[src/rtl/hazard_ctrl.sv]
// rtl/hazard_ctrl.sv - pipeline hazard control: load-use stall, branch flush, memory-busy hold
// Optional HAZARD_PERF_EN adds StallCount/FlushCount performance counters.
module hazard_ctrl #(
  parameter int          LOAD_USE_STALLS = 1,
  parameter logic [15:0] MEM_TIMEOUT     = 16'd64
) (
  input  logic        CLK,
  input  logic        RST_N,
  input  logic [4:0]  IF_ID_RegisterRs,
  input  logic [4:0]  IF_ID_RegisterRt,
  input  logic        IF_ID_UsesRt,
  input  logic        ID_EX_MemRead,
  input  logic [4:0]  ID_EX_RegisterRt,
  input  logic        BranchTaken,
  input  logic        MemBusy,
  output logic        PCWrite,
  output logic        IF_ID_Write,
  output logic        ID_EX_Bubble,
  output logic        IF_ID_Flush,
  output logic        ID_EX_Flush,
  output logic        EX_MEM_Flush,
  output logic        PipeHold,
  output logic        MemTimeout
`ifdef HAZARD_PERF_EN
  ,
  output logic [31:0] StallCount,
  output logic [31:0] FlushCount
`endif
);

  typedef enum logic {RUN, LDSTALL} state_t;

  state_t      state;
  logic [1:0]  cnt;
  logic [15:0] wdog;
  logic        hazard;

  assign hazard = ID_EX_MemRead && (ID_EX_RegisterRt != 5'd0) &&
                  ((ID_EX_RegisterRt == IF_ID_RegisterRs) ||
                   (IF_ID_UsesRt && (ID_EX_RegisterRt == IF_ID_RegisterRt)));

  // Mealy outputs; priority is memory hold, then branch flush, then load-use stall.
  always_comb begin
    PCWrite      = 1'b1;
    IF_ID_Write  = 1'b1;
    ID_EX_Bubble = 1'b0;
    IF_ID_Flush  = 1'b0;
    ID_EX_Flush  = 1'b0;
    EX_MEM_Flush = 1'b0;
    PipeHold     = 1'b0;
    if (!RST_N) begin
      PCWrite      = 1'b0;
      IF_ID_Write  = 1'b0;
      ID_EX_Bubble = 1'b1;
      IF_ID_Flush  = 1'b1;
      ID_EX_Flush  = 1'b1;
      EX_MEM_Flush = 1'b1;
    end else if (MemBusy) begin
      PipeHold    = 1'b1;
      PCWrite     = 1'b0;
      IF_ID_Write = 1'b0;
    end else if (BranchTaken) begin
      IF_ID_Flush  = 1'b1;
      ID_EX_Flush  = 1'b1;
      EX_MEM_Flush = 1'b1;
    end else if ((state == LDSTALL) || hazard) begin
      PCWrite      = 1'b0;
      IF_ID_Write  = 1'b0;
      ID_EX_Bubble = 1'b1;
    end
  end

  always_ff @(posedge CLK or negedge RST_N) begin
    if (!RST_N) begin
      state <= RUN;
      cnt   <= 2'd0;
    end else if (!MemBusy) begin
      if (BranchTaken) begin
        state <= RUN;
        cnt   <= 2'd0;
      end else if (state == LDSTALL) begin
        if (cnt == 2'd1) begin
          state <= RUN;
          cnt   <= 2'd0;
        end else begin
          cnt <= cnt - 2'd1;
        end
      end else if (hazard && (LOAD_USE_STALLS > 1)) begin
        state <= LDSTALL;
        cnt   <= 2'(LOAD_USE_STALLS - 1);
      end
    end
  end

  // Watchdog saturates so a stuck memory cannot wrap it back below the threshold.
  always_ff @(posedge CLK or negedge RST_N) begin
    if (!RST_N) begin
      wdog       <= 16'd0;
      MemTimeout <= 1'b0;
    end else if (MemBusy) begin
      if (wdog != MEM_TIMEOUT) begin
        wdog <= wdog + 16'd1;
        if ((wdog + 16'd1) == MEM_TIMEOUT) MemTimeout <= 1'b1;
      end
    end else begin
      wdog <= 16'd0;
    end
  end

`ifdef HAZARD_PERF_EN
  always_ff @(posedge CLK or negedge RST_N) begin
    if (!RST_N) begin
      StallCount <= 32'd0;
      FlushCount <= 32'd0;
    end else begin
      if (ID_EX_Bubble) StallCount <= StallCount + 32'd1;
      if (!MemBusy && BranchTaken) FlushCount <= FlushCount + 32'd1;
    end
  end
`endif

endmodule

[config.mk]
export PLATFORM = asap7
export DESIGN_NAME = hazard_ctrl
export DESIGN_NICKNAME = d
export VERILOG_FILES = /design/src/rtl/hazard_ctrl.sv
export SDC_FILE = /design/constraint.sdc
export NUM_CORES = 1
export LEC_CHECK = 0
export ABC_AREA = 0
export BUFFER_PORTS_ARGS = -buffer_cell BUFx3_ASAP7_75t_R
export CORE_MARGIN = 1
export CORE_UTILIZATION = 45
export CORNER = WC
export CTS_CLUSTER_SIZE = 14
export DETAILED_ROUTE_END_ITERATION = 10
export PLACE_DENSITY = 0.75
export SLEW_MARGIN = 30
export SYNTH_ARGS = -nofsm -noshare
export SYNTH_HDL_FRONTEND = slang
export SYNTH_SLANG_ARGS = --single-unit
[constraint.sdc]
# times in ps, capacitances in fF
create_clock -name CLK -period 715 [get_ports CLK]
set_clock_uncertainty 20 [all_clocks]
set_input_delay 71.5 -clock CLK [delete_from_list [all_inputs] [get_ports CLK]]
set_output_delay 71.5 -clock CLK [all_outputs]
set_load 3 [all_outputs]
==> run summary <==
CP Capture Point -> wdog[15]$_DFFE_PN0P_
Number of synthesis warnings -> 1
Compound-cell area share of the yosys netlist -> 0.1447
DP Wirelength -> 271.9 um
Rows -> 23
Core Util, Final -> 0.5816
Largest family of logic cells by synthesized area -> simple AND/OR/NAND/NOR gates
Die width -> 8.384 um
PwrDens -> 1641 nW/um2
Max Buffers Root-to-Sink -> 2
Internal reg-to-reg setup slack -> 174 ps
Worst Tran Pin Value -> 117.3 ps
Synthesized area -> 18.34 um2
Fin nets -> 193
Number of CTS-inserted buffers -> 3
Share of layout cells above drive strength 1 -> 0.3860
DRT Pass-1 Iters -> 3
Commonest non-fill, non-tap cell in the layout -> BUFx3
MaxCap Viol Count -> 0
VDD IR-drop max -> 0.5874 mV
Netlist cell types -> 28
Via-to-Cell Ratio -> 5.885
LEAKAGE -> 0.2333 uW
RSZ-0062 raised after global routing -> no
Mapped Cells -> 124
# setup viols final -> 0
Mean Syn Cell Area -> 0.1479 um2
Final period utilization -> 0.7566
Worst Hold Class -> in2reg
DRC -> 0
Most frequent cells in the layout -> BUFx3 (28), DFFASRHQNx1 (20), TIEHIx1 (20)
Worst-Skew Late Latency -> 71 ps
DRT Wirelength -> 331 um
Core area -> 39.23 um2
H-tree lvl count -> 1
Final Slew Violations -> 0
Post-route ant nets -> 0
DRT iter0 DRCs -> 3
Clk pin slew, worst setup/hold paths -> 59 ps
Xor and xnor area share after synthesis -> 0.1145
Fin Setup TNS -> 0 ps
Synth area leader -> DFFASRHQNx1
First-pass GRT wire length -> 562 um
Starting density of the core -> 0.4675
Critical Path AT -> 557 ps
Area share of and/or/nand/nor cells after synthesis -> 0.2703
Worst slew margin relative to its limit -> 0.6335
TritonCTS clock tree -> done
Crit path launch -> wdog[0]$_DFFE_PN0P_
RD Place Congestion -> 0.5356
DR WL/cell -> 1.525 um
Total gr overflow -> 0
Worst-path maximum fanout -> 8
Vias -> 1277
Adder-Cell Fraction of Synth Area -> 0
Max Freq -> 1.848 GHz
Clk root buf -> BUFx2
Worst Setup End Kind -> register
Final hold violation count -> 0
I/O pins -> 29
CP required -> 731 ps
Number of synthesized register bits -> 20
Worst r2r dst -> wdog[15]$_DFFE_PN0P_
CP max stage cell -> DFFASRHQNx1
Largest net degree at the start of global routing -> 13
PortBufs -> 28
Inserted Diodes -> 0
Die H -> 8.384 um
CTS sink cnt -> 20
Max incr delay on CP -> 130 ps
Setup bufs post-CTS -> 0
GRT Overall Usage -> 0.06394
Synth area leaders -> DFFASRHQNx1 (41%), XNOR2x2 (7.0%), AND3x1 (6.2%)
Worst r2r src -> wdog[0]$_DFFE_PN0P_
Vias in the first global route -> 1281
Outcome -> complete, no violations
Crit path cell chain -> OR5x1, OR3x1, OR4x2, XNOR2x1, AOI211x1
Synthesis-to-layout area growth -> 24.40%
Sequential share of the synthesized area -> 0.4134
Die Area -> 70.29 um2
Setup CP Type -> reg2reg
CP startpoint kind -> register
Reg2reg path depth -> 5
Min Clock Period, post-route -> 541.0 ps
Share of the synthesized area in the top cell type -> 0.4134
==> stage by stage <==
step	cells	instance area, um2	power, uW	setup WS, ps	hold slack (ps)
final	217	22.82	37.45	174.0	4.561
after floorplan	143	19.17	21.79	208.3	23.25
after CTS	217	22.82	37.75	173.5	4.297
after global routing	217	22.82	39.19	159.0	0.5927
after detailed placement	210	22.31	25.70	185.0	67.30
after global placement	210	22.31	25.50	191.6	66.10
==> where the power goes <==
group / internal, uW / total (uW) / switching [uW]
registers: 14.8 / 15.3 / 0.464
logic: 5.44 / 10.2 / 4.54
clock network: 3.88 / 12.0 / 8.15
==> cell families after synthesis <==
kind of cell | after synthesis
flip-flops | 20
other | 1
AO/OA/AOI/OAI | 22
buffers and inverters | 15
XOR/XNOR | 13
AND/OR/NAND/NOR | 53
==> routing by layer <==
layer,up-vias,global-route usage,routed length (um)
M7,-,0,0
M2,687,0.1458,132
M6,0,0,0
M3,75,0.1160,149
M5,0,0.02394,17
M1,499,-,-
M4,16,0.03121,32
==> sequential cells by signal (all words and copies together) (netlist names) <==
name,cells
cnt,2
wdog,16
state,1
MemTimeout,1
==> area by class of cell <==
cell class,instances,area [um2]
tie cells,20,0.8748
repair buffers,31,2.668
multi-input cells,88,9.710
flip-flops and latches,20,7.582
well taps,46,1.341
clock inverters,1,0.07290
fillers,225,16.42
clock buffers,3,0.2187
inverters,8,0.3499
==> cells in the mapped netlist, drive strengths merged <==
master,number
AND5,3
OR3,6
AND2,7
NOR2,3
OR4,4
OA21,2
OR2,4
OA211,1
OAI21,3
AND4,3
INV,8
BUF,7
AOI21,4
DFFASRHQN,20
NAND2,9
XOR2,4
AND3,13
AO31,2
XNOR2,9
TIEHI,1
AOI211,2
OR5,1
AO21,8
==> timing repair <==
action | CTS | global route
endpoints found under the hold margin | 20 | 0
resized for setup | 0 | 0
hold buffers | 3 | 0
==> critical path: cells and delay by family (launching register included) <==
family	cells	cell delay, ps
flops	1	130
simple gates	3	287
compound gates	1	24
xor+xnor	1	43
==> how the worst min path moves through the flow <==
| stage | startpoint | end | slack, ps | cells after the start |
|---|---|---|---|---|
| 6_report | MemBusy | wdog[3]$_DFFE_PN0P_ | 5 | 2 |
| 5_1_grt | MemBusy | wdog[3]$_DFFE_PN0P_ | 0.6 | 2 |
| 4_1_cts | MemBusy | wdog[3]$_DFFE_PN0P_ | 4 | 2 |
| 3_5_place_dp | RST_N | wdog[11]$_DFFE_PN0P_ | 67 | 1 |
| 3_3_place_gp | state$_DFFE_PN0N_ | state$_DFFE_PN0N_ | 66 | 1 |
| 2_1_floorplan | RST_N | MemTimeout$_DFFE_PN0P_ | 23 | 0 |
No activity file was read; power rests on OpenSTA's default activity.
